[src/rtl/io_periph_if.sv]
// IO bus between the CPU's memory/IO multiplexer and io_periph.
//   io_read / io_write : IO strobes from the control unit
//   addr               : low byte of the IO address
//   wdata              : 24-bit IO write data
//   rdata              : 24-bit IO read data returned by the peripheral
interface io_periph_if;
  logic        io_read;
  logic        io_write;
  logic [7:0]  addr;
  logic [23:0] wdata;
  logic [23:0] rdata;

  modport master (output io_read, io_write, addr, wdata, input  rdata);
  modport slave  (input  io_read, io_write, addr, wdata, output rdata);
endinterface

[src/rtl/io_periph.sv]
// Memory-mapped IO peripheral: LED register (0x60, R/W), debounced switches
// (0x70, R), 6-digit hex seven-segment register (0x80, R/W), plus the
// 8-digit common-anode display scanner.
//   clock, reset : CPU clock, synchronous active-high reset
//   bus          : IO bus slave (strobes, addr, wdata in; rdata out)
//   sw_i         : raw asynchronous board switches
//   led_o        : LED drive, active-high
//   seg_an       : digit enables, active-low (digit 0 rightmost)
//   seg_cat      : segments, active-low (bit7 dp, bits 6..0 g..a)
module io_periph #(
  parameter int DEBOUNCE_CYCLES = 20000,
  parameter int SCAN_DIV        = 10000
) (
  input  logic        clock,
  input  logic        reset,
  io_periph_if.slave  bus,
  input  logic [23:0] sw_i,
  output logic [23:0] led_o,
  output logic [7:0]  seg_an,
  output logic [7:0]  seg_cat
);
  localparam int CNT_W = (DEBOUNCE_CYCLES > 2) ? $clog2(DEBOUNCE_CYCLES) : 1;
  localparam int PRE_W = (SCAN_DIV > 2) ? $clog2(SCAN_DIV) : 1;
  localparam logic [CNT_W-1:0] CNT_MAX = CNT_W'(DEBOUNCE_CYCLES - 1);
  localparam logic [PRE_W-1:0] PRE_MAX = PRE_W'(SCAN_DIV - 1);

  localparam logic [7:0] A_LED = 8'h60;
  localparam logic [7:0] A_SW  = 8'h70;
  localparam logic [7:0] A_SEG = 8'h80;

  logic [23:0]      led_q, seg_q, sw_db_q;
  logic [23:0]      s1_q, s2_q, cand_q;
  logic [CNT_W-1:0] cnt_q;
  logic [PRE_W-1:0] pre_q;
  logic [2:0]       idx_q;
  logic [7:0]       an_q, cat_q, an_d, cat_d;
  logic [23:0]      nib_sh;

  function automatic logic [7:0] hex7(input logic [3:0] n);
    case (n)
      4'h0: hex7 = 8'hC0; 4'h1: hex7 = 8'hF9; 4'h2: hex7 = 8'hA4; 4'h3: hex7 = 8'hB0;
      4'h4: hex7 = 8'h99; 4'h5: hex7 = 8'h92; 4'h6: hex7 = 8'h82; 4'h7: hex7 = 8'hF8;
      4'h8: hex7 = 8'h80; 4'h9: hex7 = 8'h90; 4'hA: hex7 = 8'h88; 4'hB: hex7 = 8'h83;
      4'hC: hex7 = 8'hC6; 4'hD: hex7 = 8'hA1; 4'hE: hex7 = 8'h86; default: hex7 = 8'h8E;
    endcase
  endfunction

  // Read mux is combinational from registered state, so a same-cycle
  // read+write returns the pre-write value.
  always_comb begin
    bus.rdata = '0;
    if (bus.io_read) begin
      case (bus.addr)
        A_LED:   bus.rdata = led_q;
        A_SW:    bus.rdata = sw_db_q;
        A_SEG:   bus.rdata = seg_q;
        default: bus.rdata = '0;
      endcase
    end
  end

  // Next display outputs from the current digit index; digits 6 and 7 have
  // no backing nibble and stay blank.
  always_comb begin
    an_d   = 8'hFF;
    cat_d  = 8'hFF;
    nib_sh = seg_q >> {idx_q, 2'b00};
    if (idx_q < 3'd6) begin
      an_d  = ~(8'd1 << idx_q);
      cat_d = hex7(nib_sh[3:0]);
    end
  end

  always_ff @(posedge clock) begin
    if (reset) begin
      led_q   <= '0;
      seg_q   <= '0;
      sw_db_q <= '0;
      s1_q    <= '0;
      s2_q    <= '0;
      cand_q  <= '0;
      cnt_q   <= '0;
      pre_q   <= '0;
      idx_q   <= '0;
      an_q    <= 8'hFE;
      cat_q   <= 8'hC0;
    end else begin
      if (bus.io_write) begin
        case (bus.addr)
          A_LED:   led_q <= bus.wdata;
          A_SEG:   seg_q <= bus.wdata;
          default: ;
        endcase
      end

      s1_q <= sw_i;
      s2_q <= s1_q;
      // Whole word debounced together: any bit change restarts the window.
      if (s2_q != cand_q) begin
        cand_q <= s2_q;
        cnt_q  <= '0;
      end else if (cnt_q != CNT_MAX) begin
        cnt_q <= cnt_q + 1'b1;
      end else begin
        sw_db_q <= cand_q;
      end

      if (pre_q == PRE_MAX) begin
        pre_q <= '0;
        idx_q <= idx_q + 3'd1;
      end else begin
        pre_q <= pre_q + 1'b1;
      end

      an_q  <= an_d;
      cat_q <= cat_d;
    end
  end

  assign led_o   = led_q;
  assign seg_an  = an_q;
  assign seg_cat = cat_q;
endmodule

[src/flat_wrapper.sv]
// flat-port wrapper written by rule: the top's interface ports become plain ports
module io_periph_flat 
#(
  parameter int DEBOUNCE_CYCLES = 20000,
  parameter int SCAN_DIV        = 10000
)
  (clock, reset, sw_i, led_o, seg_an, seg_cat, bus_io_read, bus_io_write, bus_addr, bus_wdata, bus_rdata);
  io_periph_if bus_i ();
  input  logic clock;
  input  logic reset;
  input  logic [23:0] sw_i;
  output logic [23:0] led_o;
  output logic [7:0] seg_an;
  output logic [7:0] seg_cat;
  input wire logic [$bits(bus_i.io_read)-1:0] bus_io_read;
  input wire logic [$bits(bus_i.io_write)-1:0] bus_io_write;
  input wire logic [$bits(bus_i.addr)-1:0] bus_addr;
  input wire logic [$bits(bus_i.wdata)-1:0] bus_wdata;
  output wire logic [$bits(bus_i.rdata)-1:0] bus_rdata;
  assign bus_i.io_read = bus_io_read;
  assign bus_i.io_write = bus_io_write;
  assign bus_i.addr = bus_addr;
  assign bus_i.wdata = bus_wdata;
  assign bus_rdata = bus_i.rdata;
  io_periph #(.DEBOUNCE_CYCLES(DEBOUNCE_CYCLES), .SCAN_DIV(SCAN_DIV)) u_core (.clock(clock), .reset(reset), .bus(bus_i), .sw_i(sw_i), .led_o(led_o), .seg_an(seg_an), .seg_cat(seg_cat));
endmodule
[config.mk]
export PLATFORM = ihp-sg13g2
export DESIGN_NAME = io_periph_flat
export DESIGN_NICKNAME = d
export VERILOG_FILES = /design/src/rtl/io_periph_if.sv /design/src/rtl/io_periph.sv /design/src/flat_wrapper.sv
export SDC_FILE = /design/constraint.sdc
export NUM_CORES = 1
export LEC_CHECK = 0
export BUFFER_PORTS_ARGS = -buffer_cell sg13g2_buf_2
export CORE_MARGIN = 20
export CORE_UTILIZATION = 55
export DETAILED_ROUTE_END_ITERATION = 6
export PLACE_DENSITY = 0.82
export SETUP_SLACK_MARGIN = 0.2
export SLEW_MARGIN = 20
export SYNTH_ARGS = -nofsm -noshare
export SYNTH_HDL_FRONTEND = slang
export SYNTH_SLANG_ARGS = --single-unit
[constraint.sdc]
create_clock -name clock -period 4.2 [get_ports clock]
set_clock_uncertainty 0.2 [all_clocks]
set_input_delay 0.42 -clock clock [delete_from_list [all_inputs] [get_ports clock]]
set_output_delay 0.42 -clock clock [all_outputs]
set_load 0.005 [all_outputs]
* Yosys cells after proc, flatten, opt, wreduce, memory -nomap -nowiden
Memories as Yosys holds them, arrays and structs flattened. Cells that the tools add are included.
Word-level totals: bits in registers 192, input bits 60, logic and storage cells 40, memories kept 1, ROM bits 112
Cells by class: equality and inequality tests 6, multiplexer cells 4, reduce and logical (&&, ||, !) cells 6, add/subtract/negate cells 3, bitwise logic cells 4, order comparisons 1, shift operators 2
Memories:
- (no name shown) | words 16, bits a word 7, read ports 1, clocked after Yosys merged registers in 0, wr ports 0, line io_periph.sv:40 | case (n)
Operators with widths (count):
- $pmux W24 S3 | 1
- $mux W24 | 1
- $ne A24 B24 Y1 | 1
- $shr A24 B5 Y4 | 1
- $eq A8 B7 Y1 const B | 2
- $add A15 B1 Y15 const B | 1
- $ne A15 B15 Y1 const B | 1
- $add A14 B1 Y14 const B | 1
- $eq A14 B14 Y1 const B | 1
- $eq A8 B8 Y1 const B | 1
- $not A8 Y8 | 1
- $shl A1 B3 Y8 const A | 1
- $mux W6 | 1
- $reduce_and A2 Y1 | 3
- $reduce_or A2 Y1 | 3
- $add A3 B1 Y3 const B | 1
- $lt A3 B3 Y1 const B | 1
- $not A1 Y1 | 3
- $mux W1 | 1

* Logic depth before layout (Yosys ltp)
Gate-level depths: netlist (run 1).
word-level depth 3, mapped depth 10

* Worst setup path after synthesis (run 1)
Ideal clock, no wire load.
kind in2out, start input bus_addr[2], end output bus_rdata[10], stages 7, arrival time 1244 ps, required time 3580 ps, slack 2336 ps, path buffers 2, path through nor4_2 nor2b_2 and2_1 buf_1 buf_1 a22oi_1 a21oi_1
Between the ends: longest elaborated chain between the ends 3, elaborated cells between the ends (all ways) 5
RTL lines:
- start, declared | line flat_wrapper.sv:17 | input wire logic [$bits(bus_i.addr)-1:0] bus_addr;
- $eq A8 B8 Y1 / $eq A8 B7 Y1 (equally long branches) | line io_periph.sv:53 | case (bus.addr)
- $pmux W24 S3 * | line io_periph.sv:53
- $mux W24 * | line io_periph.sv:52 | if (bus.io_read) begin
- end, declared | line flat_wrapper.sv:19 | output wire logic [$bits(bus_i.rdata)-1:0] bus_rdata;
Every way passes the cells marked *; elsewhere a longest branch is shown, timed or not.

* Final worst setup path (run 1)
start input bus_addr[2], end output bus_rdata[14]
The elaborated chain is that of the path after synthesis.

==> implementation parameters, run 1 <==
Parameter                              Value

Clocking
  CTS clk-pin slew, worst paths    0.03 ns
  Root buffer selected by CTS    buf_8
  # hold bufs at CTS    28
  Post-CTS setup buffer count    0
  Number of buffers created by CTS    49
  Count of H-tree levels built during CTS    5
  Clock sink count    191
  TritonCTS clock tree    done
  Worst-skew pair later-pin latency    0.37 ns
  Maximum buffer depth of the clock tree    3
  Number of cells upsized or downsized after cts    0

STA
  Fin. Hold Viols    0
  Hold slack    0.0278 ns
  Final Max Tran Viols    0
  Final WS setup    1.84 ns
  Setup-failing EPs final    0
  Pins over their fanout limit    1
  Setup total negative slack    0 ns
  Worst slew slack as a fraction of its limit    80.8%
  Worst-Margin Slew    0.482 ns
  Minimum period implied by the final worst setup slack    2.36 ns
  Max Fclk    0.424 GHz
  Final cycle utilization of the critical path    56.2%
  Unrepaired setup endpoints after global routing    false

Route
  Routed wire length    28.0 mm
  Vias per Instance    5.30
  Via count    6625
  First DRT Iteration DRCs    373
  Remaining number of nets flagged by the antenna check after routing    0
  First-pass DRT Iterations    5
  Residual DRC    0
  Wirelength per Cell    22.4 µm

Critical path
  WP buf/inv    5
  Startpoint Class    primary input
  Element type at the critical path end    primary output
  WP data arrival    1.74 ns
  Peak fanout along the critical path    8
  Family of cells with the greatest summed delay on the critical path    buffers and inverters
  Critical Path, Cell by Cell    buf_2 -> nor4_2 -> nor2b_2 -> inv_1 -> nor2_2 -> buf_1 -> buf_1 -> a22oi_1 -> a21oi_1 -> buf_2
  Stage delay of the slowest cell on the critical path    0.23 ns
  Data required time at the worst endpoint    3.58 ns
  Slowest cell on the critical path    buf_1
  Worst setup path category    primary input to primary output

Synthesis
  Share of Yosys cell area claimed by the top area cell type    58.8%
  Library cells used by synthesis    35
  Main area contributors after synthesis    dfrbpq_1, nand2_1, nor2b_1
  Cell type with the highest aggregate area in the netlist    dfrbpq_1
  Netlist area before placement    15900 µm²
  Total of flip-flops plus latches after synthesis    191
  Syn avg cell area    18.7 µm²
  Most instantiated flip-flop cell in the synthesis netlist    dfrbpq_1
  Cells after synthesis    852
  Most frequent cell after synthesis    dfrbpq_1
  Synth warnings    1
  List of most frequent post-synthesis cells    dfrbpq_1, nand2_1, nor2b_1, a21oi_1, nor2_1
  Portion of the post-synthesis area used by sequential elements    58.8%

Global routing
  Via count of the first global-routing pass    6778
  Number of antenna violations at the first check in global routing    0
  Maximum number of pins on one net before global-route repair    17
  Wire length of the first global-routing pass    44.0 mm
  GRT Residual Overflow    0
  GRT Util Overall    8.46%

Placement
  # port buffers    122
  Final Wtd Congestion    0.550
  Worst setup slack before clock tree synthesis    1.89 ns
  DP Area    18300 µm²
  Placed wire-length estimate after detailed placement    21.7 mm
  Number of cells after detailed placement    1169

Floorplan
  Vertical die dimension    210 µm
  Area inside the core boundary    28300 µm²
  DIE AREA    44200 µm²
  Number of well taps    0
  Effective utilization at floorplan    56.3%
  Top-level I/O count    124
  Number of rows created at floorplan    44
  Die X    210 µm

Cells and area
  Fraction of final layout cells with drive strength greater than 1    21.1%
  FILL cells    1239
  Count of non-filler cells in the finished layout    1251
  Antenna Cells    0
  Post-layout instance area    20300 µm²
  Number of nets at the end of the flow    1312
  Synth-to-Final Area Change    27.5%
  Final core utilization    71.8%

Power and ir drop
  Lkg Pwr    629 nW
  IR Drop Worst-Case VDD    4100 µV
  Total chip power    4.28 mW
  Areal power density over the cells    211 nW/µm²

Run
  Max Cap Viol    0

Hold path
  Path category of the worst min-delay check    primary input to flip-flop

Outcome
  Failing checks    fanout limit
  Result of the run    finished with violations
-- worst min-delay path, stage by stage --
cell and delay (ns):
buf_2 0.06, nand2_2 0.03, a21oi_2 0.04
-- registers in the layout, indices dropped and copies added (netlist names) --
signal and flops:
u_core.led_o 24, u_core.sw_db_q 24, u_core.s2_q 24, u_core.seg_q 24, u_core.s1_q 24, u_core.seg_an 8
u_core.seg_cat 7, u_core.cnt_q 15, u_core.idx_q 3, u_core.cand_q 24, u_core.pre_q 14
-- report_power, final --
group          internal [mW]  switching, mW  total, mW
clock                   1.13          0.537       1.67
sequential              2.49        0.00974       2.50
combinational         0.0566         0.0633      0.120
total                   3.67          0.610       4.28
-- cells in the final DEF, fill, tap and decap left out, types with 18 or more instances in the layout --
cell type / netlist / final
buf_1: 37 / 64
nor2_1: 46 / 46
a22oi_1: 28 / 28
a21oi_2: 40 / 40
tiehi: 1 / 194
nand2_2: 41 / 41
dlygate4sd3_1: 0 / 32
o21ai_1: 30 / 30
nor2b_1: 77 / 77
xor2_1: 21 / 21
xnor2_1: 32 / 32
buf_2: 13 / 122
nand3_1: 18 / 18
nand2_1: 124 / 124
buf_8: 7 / 33
dfrbpq_1: 191 / 191
a21oi_1: 65 / 65
-- worst paths after layout --
path                                       from                              end  slack, ns  cells past startpoint
setup / recovery                    bus_addr[2]                    bus_rdata[14]       1.84                     10
hold / removal                    bus_wdata[17]    u_core.seg_q[17]$_SDFFE_PP0P_       0.03                      3
setup reg to reg  u_core.cand_q[6]$_SDFFE_PP0P_  u_core.sw_db_q[11]$_SDFFE_PP0P_       2.09                      9
hold reg to reg       u_core.s1_q[2]$_SDFF_PP0_        u_core.s2_q[2]$_SDFF_PP0_       0.04                      1
-- area by class of cell --
class                      count  area, µm²  share of cell area [%]
clock buffer                  49       1500                    7.41
tie                          194       1410                    6.94
timing repair buffer         218       2090                    10.3
multi-input combinational    584       5850                    28.8
sequential                   191       9360                    46.1
inverter                      14       79.8                   0.393
clock inverter                 1       5.44                  0.0268
-- kinds of logic (layout without fill, tap and decap cells) --
group,count (synthesis),in the layout,share of synthesized area (%)
buffers and inverters,76,282,4.42
AOI/OAI and AO/OA,171,171,11.7
xor gates and xnor gates,53,53,4.83
other,1,194,0.0456
muxes,10,10,1.14
DFF,191,191,58.8
and+or+nand+nor,350,350,19.1
-- per-layer routing --
layer / share of wire [%] / GRT usage (%) / wire length [µm]
Metal2: 54 / 21.9 / 15200
Metal5: 0.0036 / 0 / 1
Metal3: 41 / 12.5 / 11600
Metal4: 4.5 / 0.519 / 1260
Power figures use the tool's default switching activity.
==> inputs of run 2 (changes only) <==
Settings changed: ABC_AREA set to 1, CORE_UTILIZATION 55 to 52, PLACE_DENSITY 0.82 to 0.81.
Clock period 4.2 ns to 2 ns, I/O delays scaled along.
==> run 2 against run 1 <==
The run still ends with fanout limit unresolved. Non-clock buffer count rose by 64. Cell area increased by 3.7%. Die area is 3.5% higher. Synthesized cell count grew 12%. Wire length rose by 13%. Via count is 13% higher. Critical path type unchanged.
==> implementation parameters, run 2 <==
Parameter                              Value

Floorplan
  DIE AREA    45700 µm² (+3.5%)
  Number of rows created at floorplan    45 (+2.3%)
  Effective utilization at floorplan    53.3% (-3.0 points)
  Area inside the core boundary    29500 µm² (+4.3%)
  Die X    214 µm (+1.7%)
  Vertical die dimension    214 µm (+1.7%)
  Number of well taps    0 (unchanged)
  Top-level I/O count    124 (unchanged)

Cells and area
  Most common cell after layout, fill and taps aside    tiehi
  Top library cells by usage in the layout, fill and taps aside    tiehi, dfrbpq_1, buf_2
  Count of non-filler cells in the finished layout    1427 (+14%)
  Final core utilization    71.5% (-0.38 points)
  Number of nets at the end of the flow    1488 (+13%)
  Antenna Cells    0 (unchanged)
  Fraction of final layout cells with drive strength greater than 1    15.1% (-6.0 points)
  Post-layout instance area    21100 µm² (+3.7%)
  Synth-to-Final Area Change    34.1%

Placement
  DP Area    18400 µm² (+0.88%)
  Placed wire-length estimate after detailed placement    23.9 mm (+9.9%)
  Worst setup slack before clock tree synthesis    0.210 ns (-1.68 ns)
  Final Wtd Congestion    0.507 (-7.7%)
  # port buffers    122 (unchanged)
  Number of cells after detailed placement    1300 (+11%)

Critical path
  Launching point of the worst reg2reg path    u_core.cnt_q[6]$_SDFFE_PP0P_
  R2R Path End    u_core.sw_db_q[7]$_SDFFE_PP0P_
  Startpoint Class    primary input
  Reg-to-reg slack, setup    0.32 ns (-1.77 ns)
  Depth of the worst register-to-register path    10 (+1)
  Element type at the critical path end    primary output
  Worst setup path category    primary input to primary output
  Data required time at the worst endpoint    1.60 ns (-1.98 ns)
  Peak fanout along the critical path    8 (unchanged)
  WP data arrival    1.32 ns (-0.42 ns)

Clocking
  Maximum buffer depth of the clock tree    3 (unchanged)
  Worst-skew pair later-pin latency    0.37 ns (about the same)
  Root buffer selected by CTS    buf_8
  Clock sink count    191 (unchanged)
  TritonCTS clock tree    done
  Number of buffers created by CTS    49 (unchanged)
  CTS clk-pin slew, worst paths    0.03 ns (about the same)
  Count of H-tree levels built during CTS    5 (unchanged)

Power and ir drop
  IR Drop Worst-Case VDD    6790 µV (+65%)
  Total chip power    9.09 mW (+110%)
  Lkg Pwr    670 nW (+6.5%)
  Areal power density over the cells    432 nW/µm² (+100%)

STA
  Minimum period implied by the final worst setup slack    1.72 ns
  Fin. Hold Viols    0 (unchanged)
  Unrepaired setup endpoints after global routing    false
  Final WS setup    0.278 ns (-1.56 ns)
  Setup-failing EPs final    0 (unchanged)
  Worst-Margin Slew    0.255 ns (-0.227 ns)
  Max Fclk    0.581 GHz
  Final cycle utilization of the critical path    86.1%
  Setup total negative slack    0 ns (unchanged)
  Worst slew slack as a fraction of its limit    89.8% (+9.1 points)
  Final Max Tran Viols    0 (unchanged)
  Pins over their fanout limit    1 (unchanged)
  Hold slack    0.0554 ns (+0.0276 ns)

Synthesis
  Syn avg cell area    16.4 µm² (-12%)
  Cell type with the highest aggregate area in the netlist    dfrbpq_1
  Library cells used by synthesis    29 (-17%)
  Cells after synthesis    958 (+12%)
  Netlist area before placement    15700 µm² (-1.3%)
  Main area contributors after synthesis    dfrbpq_1, nor2_1, a21oi_1
  Most frequent cell after synthesis    dfrbpq_1
  Synth warnings    1 (unchanged)
  Portion of the post-synthesis area used by sequential elements    59.6% (+0.80 points)
  Most instantiated flip-flop cell in the synthesis netlist    dfrbpq_1
  Total of flip-flops plus latches after synthesis    191 (unchanged)
  List of most frequent post-synthesis cells    dfrbpq_1, nor2_1, inv_1, nand2_1, a21oi_1
  Share of Yosys cell area claimed by the top area cell type    59.6% (+0.80 points)

Outcome
  Result of the run    finished with violations
  Failing checks    fanout limit

Hold path
  Launch instance of the worst min-delay path    u_core.s1_q[18]$_SDFF_PP0_
  Path category of the worst min-delay check    flip-flop to flip-flop
  WHS Path Cells    1 (-2)
  Hold Crit Endpoint    u_core.s2_q[18]$_SDFF_PP0_

Route
  Detail Route Metal4 WL    1.10 mm (-12%)
  Vias per Instance    5.25 (-0.91%)
  Routed wire length    31.6 mm (+13%)
  Detail Route Metal3 WL    14.2 mm (+23%)
  Via count    7488 (+13%)
  First-pass DRT Iterations    4 (-1)
  First DRT Iteration DRCs    407 (+9.1%)
  WL Metal2    16.4 mm (+7.6%)
  Wirelength per Cell    22.2 µm (-1.1%)
  Residual DRC    0 (unchanged)
  Uppermost layer routed    Metal4
  Remaining number of nets flagged by the antenna check after routing    0 (unchanged)

Global routing
  Number of antenna violations at the first check in global routing    0 (unchanged)
  Via count of the first global-routing pass    7646 (+13%)
  GRT Residual Overflow    0 (unchanged)
  GRT Util Overall    9.11% (+0.66 points)
  Maximum number of pins on one net before global-route repair    17 (unchanged)
  Wire length of the first global-routing pass    48.7 mm (+11%)

Run
  Max Cap Viol    0 (unchanged)
==> run 2: cell types whose count changed in the layout (fill, tap and decap cells not counted), sizes merged, moves of 22 or more <==
cell / previous run / this run
nand2: 165 / 97
o21ai: 30 / 59
nor3: 4 / 32
buf: 235 / 275
xnor2: 32 / 6
inv: 15 / 121
dlygate4sd3: 32 / 56
a21oi: 105 / 83
nor2: 51 / 129
nand4: 8 / 30
==> run 2: cells by family (layout without fill, tap and decap cells) <==
group	count (synthesis)	in the layout	share of synthesized area, %
AOI/OAI and AO/OA	176	176	10.7
xor gates and xnor gates	17	17	1.57
buffers and inverters	176	452	6.87
DFF	191	191	59.6
other	1	194	0.0462
and+or+nand+nor	397	397	21.3
==> run 2: how the worst max path moves through the flow <==
stage	from	end	slack, ns
finish	bus_addr[0]	bus_rdata[10]	0.28
global route	bus_addr[0]	bus_rdata[10]	0.17
CTS	bus_addr[0]	bus_rdata[21]	0.21
detailed placement	bus_addr[0]	bus_rdata[21]	0.21
global placement	bus_addr[0]	bus_rdata[10]	0.25
floorplan	u_core.pre_q[0]$_SDFF_PP0_	u_core.pre_q[13]$_SDFF_PP0_	0.55
==> run 2: critical path, cell delays in order <==
cell,delay [ns]
buf_2,0.06
nor2_1,0.08
nand2_2,0.09
nor4_2,0.15
nor2b_2,0.18
buf_2,0.14
buf_2,0.14
nand2_1,0.06
a21oi_1,0.11
buf_2,0.11
==> run 2: per-layer routing <==
layer   vias up  GRT usage [%]
Metal1     4009              -
Metal2     3301           22.6
Metal3      178           14.6
Metal4        0          0.166
Metal5        -              0
==> run 2: area by class of cell <==
| cell class | instances | area (µm²) |
|---|---|---|
| clock inverter | 1 | 5.44 |
| sequential | 191 | 9360 |
| multi-input combinational | 590 | 5300 |
| timing repair buffer | 282 | 2830 |
| clock buffer | 49 | 1500 |
| tie | 194 | 1410 |
| fill | 1298 | 8410 |
| inverter | 120 | 660 |
==> run 2: what timing repair did <==
action	in CTS	in global routing
hold buffers	56	0
gates resized for setup	0	17
setup endpoints to repair	0	55
endpoints found under the hold margin	83	0
setup buffers	0	21
==> run 2: report_power, final <==
part / switching, mW / internal (mW)
Combinational: 0.169 / 0.153
Clock: 1.16 / 2.37
Sequential: 0.0180 / 5.22
Total: 1.34 / 7.75
==> inputs of run 3 (changes only) <==
Settings changed: REMOVE_ABC_BUFFERS set to 1.
==> run 3 against run 2 <==
The flow still finishes with violations (fanout limit). Non-clock buffer count is 5 higher. Core utilization is 0.22 points higher. Cell count increased by 0.35%. Hold slack worse by 0.011 ns. Register-to-register slack about the same. First-iteration DRC count rose by 0.25%. Clock power barely moved. Sequential power about the same. Wire length is 4.3% lower. Cell area is 0.30% higher.
==> implementation parameters, run 3 (same netlist as run 2, synthesis figures left out) <==
Parameter                              Value

Outcome
  Result of the run    finished with violations
  Failing checks    fanout limit

Floorplan
  Top-level I/O count    124 (unchanged)
  Vertical die dimension    214 µm (unchanged)
  Effective utilization at floorplan    53.3% (unchanged)
  Number of well taps    0 (unchanged)
  Area inside the core boundary    29500 µm² (unchanged)
  Die X    214 µm (unchanged)
  Number of rows created at floorplan    45 (unchanged)
  DIE AREA    45700 µm² (unchanged)

STA
  Final WS setup    0.321 ns (+0.0432 ns)
  Worst-Margin Slew    0.247 ns (-0.00811 ns)
  Worst slew slack as a fraction of its limit    90.1% (+0.32 points)
  Fin. Hold Viols    0 (unchanged)
  Max Fclk    0.596 GHz (+2.6%)
  Hold slack    0.0442 ns (-0.0113 ns)
  Final cycle utilization of the critical path    83.9% (-2.2 points)
  Final Max Tran Viols    0 (unchanged)
  Minimum period implied by the final worst setup slack    1.68 ns (-0.0432 ns)
  Pins over their fanout limit    1 (unchanged)
  Unrepaired setup endpoints after global routing    false
  Setup-failing EPs final    0 (unchanged)

Global routing
  Number of antenna violations at the first check in global routing    0 (unchanged)
  GRT Util Overall    8.77% (-0.35 points)
  GRT Residual Overflow    0 (unchanged)
  Via count of the first global-routing pass    7226 (-5.5%)
  Wire length of the first global-routing pass    46.7 mm (-4.2%)
  Maximum number of pins on one net before global-route repair    17 (unchanged)

Placement
  Final Wtd Congestion    0.509 (+0.34%)
  Worst setup slack before clock tree synthesis    0.201 ns (-0.00854 ns)
  # port buffers    122 (unchanged)
  Placed wire-length estimate after detailed placement    22.4 mm (-6.0%)
  DP Area    18500 µm² (+0.13%)

Hold path
  Path category of the worst min-delay check    primary input to flip-flop

Clocking
  Clock sink count    191 (unchanged)
  Maximum buffer depth of the clock tree    3 (unchanged)
  Root buffer selected by CTS    buf_8
  Count of H-tree levels built during CTS    5 (unchanged)
  CTS clk-pin slew, worst paths    0.03 ns (about the same)
  TritonCTS clock tree    done
  Worst-skew pair later-pin latency    0.38 ns (about the same)
  Number of buffers created by CTS    49 (unchanged)

Run
  Max Cap Viol    0 (unchanged)

Cells and area
  Top library cells by usage in the layout, fill and taps aside    tiehi, dfrbpq_1, buf_2
  Synth-to-Final Area Change    34.5%
  Most common cell after layout, fill and taps aside    tiehi
  Post-layout instance area    21100 µm² (+0.30%)
  Fraction of final layout cells with drive strength greater than 1    14.8% (-0.26 points)
  Antenna Cells    0 (unchanged)
  Number of nets at the end of the flow    1493 (+0.34%)

Power and ir drop
  Total chip power    9.09 mW (about the same)
  Areal power density over the cells    430 nW/µm² (-0.35%)
  Lkg Pwr    670 nW (about the same)
  IR Drop Worst-Case VDD    8080 µV (+19%)

Critical path
  Peak fanout along the critical path    4 (-4)
  Slowest cell on the critical path    dfrbpq_1
  Element type at the critical path end    flip-flop
  Library cell appearing most often on the critical path    nor3_2
  Worst setup path category    flip-flop to flip-flop
  WP data arrival    1.73 ns (+0.41 ns)
  Data required time at the worst endpoint    2.06 ns (+0.46 ns)
  Startpoint Class    flip-flop
  Stage delay of the slowest cell on the critical path    0.20 ns (+0.02 ns)
  Critical Path, Cell by Cell    nand2_2 -> nor3_2 -> nand3_1 -> nor3_2 -> nand3_1 -> nor3_2 -> nand2_2 -> nand2b_2 -> nor2b_2

Route
  First DRT Iteration DRCs    408 (+0.25%)
  Residual DRC    0 (unchanged)
  Via count    7434 (-0.72%)
  Wirelength per Cell    21.1 µm (-4.7%)
  Routed wire length    30.3 mm (-4.3%)
  Vias per Instance    5.19 (-1.1%)
  First-pass DRT Iterations    5 (+1)
  Remaining number of nets flagged by the antenna check after routing    0 (unchanged)
[run 3: path summary, 6_finish.rpt]
check	slack (ns)	start	cells after the start	to
setup / recovery	0.32	u_core.pre_q[1]$_SDFF_PP0_	9	u_core.pre_q[13]$_SDFF_PP0_
hold reg to reg	0.05	u_core.s1_q[9]$_SDFF_PP0_	1	u_core.s2_q[9]$_SDFF_PP0_
hold / removal	0.04	bus_addr[4]	5	u_core.led_o[14]$_SDFFE_PP0P_
setup reg to reg	0.32	u_core.pre_q[1]$_SDFF_PP0_	9	u_core.pre_q[13]$_SDFF_PP0_
[run 3: critical path: cells and delay by family (launching register included)]
| family | cells | cell delay, ns |
|---|---|---|
| flip-flops | 1 | 0.20 |
| AND/OR/NAND/NOR | 9 | 1.16 |
[run 3: power by group]
part / internal, mW / switching, mW / total (mW)
combinational: 0.157 / 0.169 / 0.326
clock: 2.37 / 1.15 / 3.52
sequential: 5.22 / 0.0179 / 5.24
total: 7.75 / 1.33 / 9.09
[run 3: per-layer routing]
metal	GRT usage, %	vias up	wire, µm
Metal1	-	4016	-
Metal3	12.0	217	11300
Metal2	24.3	3199	17800
Metal5	0	-	12
Metal4	0.166	2	1150
[run 3: final cells by class]
| type | instances | area [µm²] |
|---|---|---|
| repair buffers | 287 | 2890 |
| multi-input cells | 590 | 5300 |
| flip-flops and latches | 191 | 9360 |
| fillers | 1288 | 8350 |
| clock buffers | 49 | 1500 |
| tie cells | 194 | 1410 |
| clock inverters | 1 | 5.44 |
| inverters | 120 | 662 |
[run 3: metrics by stage]
step | std cells | TNS (ns) | util, %
global route | 1432 | 0 | 71.7
global placement | 1301 | 0 | 62.6
CTS | 1408 | 0 | 70.9
detailed placement | 1301 | 0 | 62.6
floorplan | 1095 | -26.10 | -
finish | 1432 | 0 | 71.7
[run 3: repair_timing]
| item | CTS | global route |
|---|---|---|
| pin swaps | 0 | 12 |
| setup endpoints to repair | 1 | 57 |
| setup buffers | 0 | 24 |
| hold buffers | 57 | 0 |
| resized for setup | 1 | 14 |
| hold endpoints to repair | 79 | 0 |
| cloned | 0 | 0 |
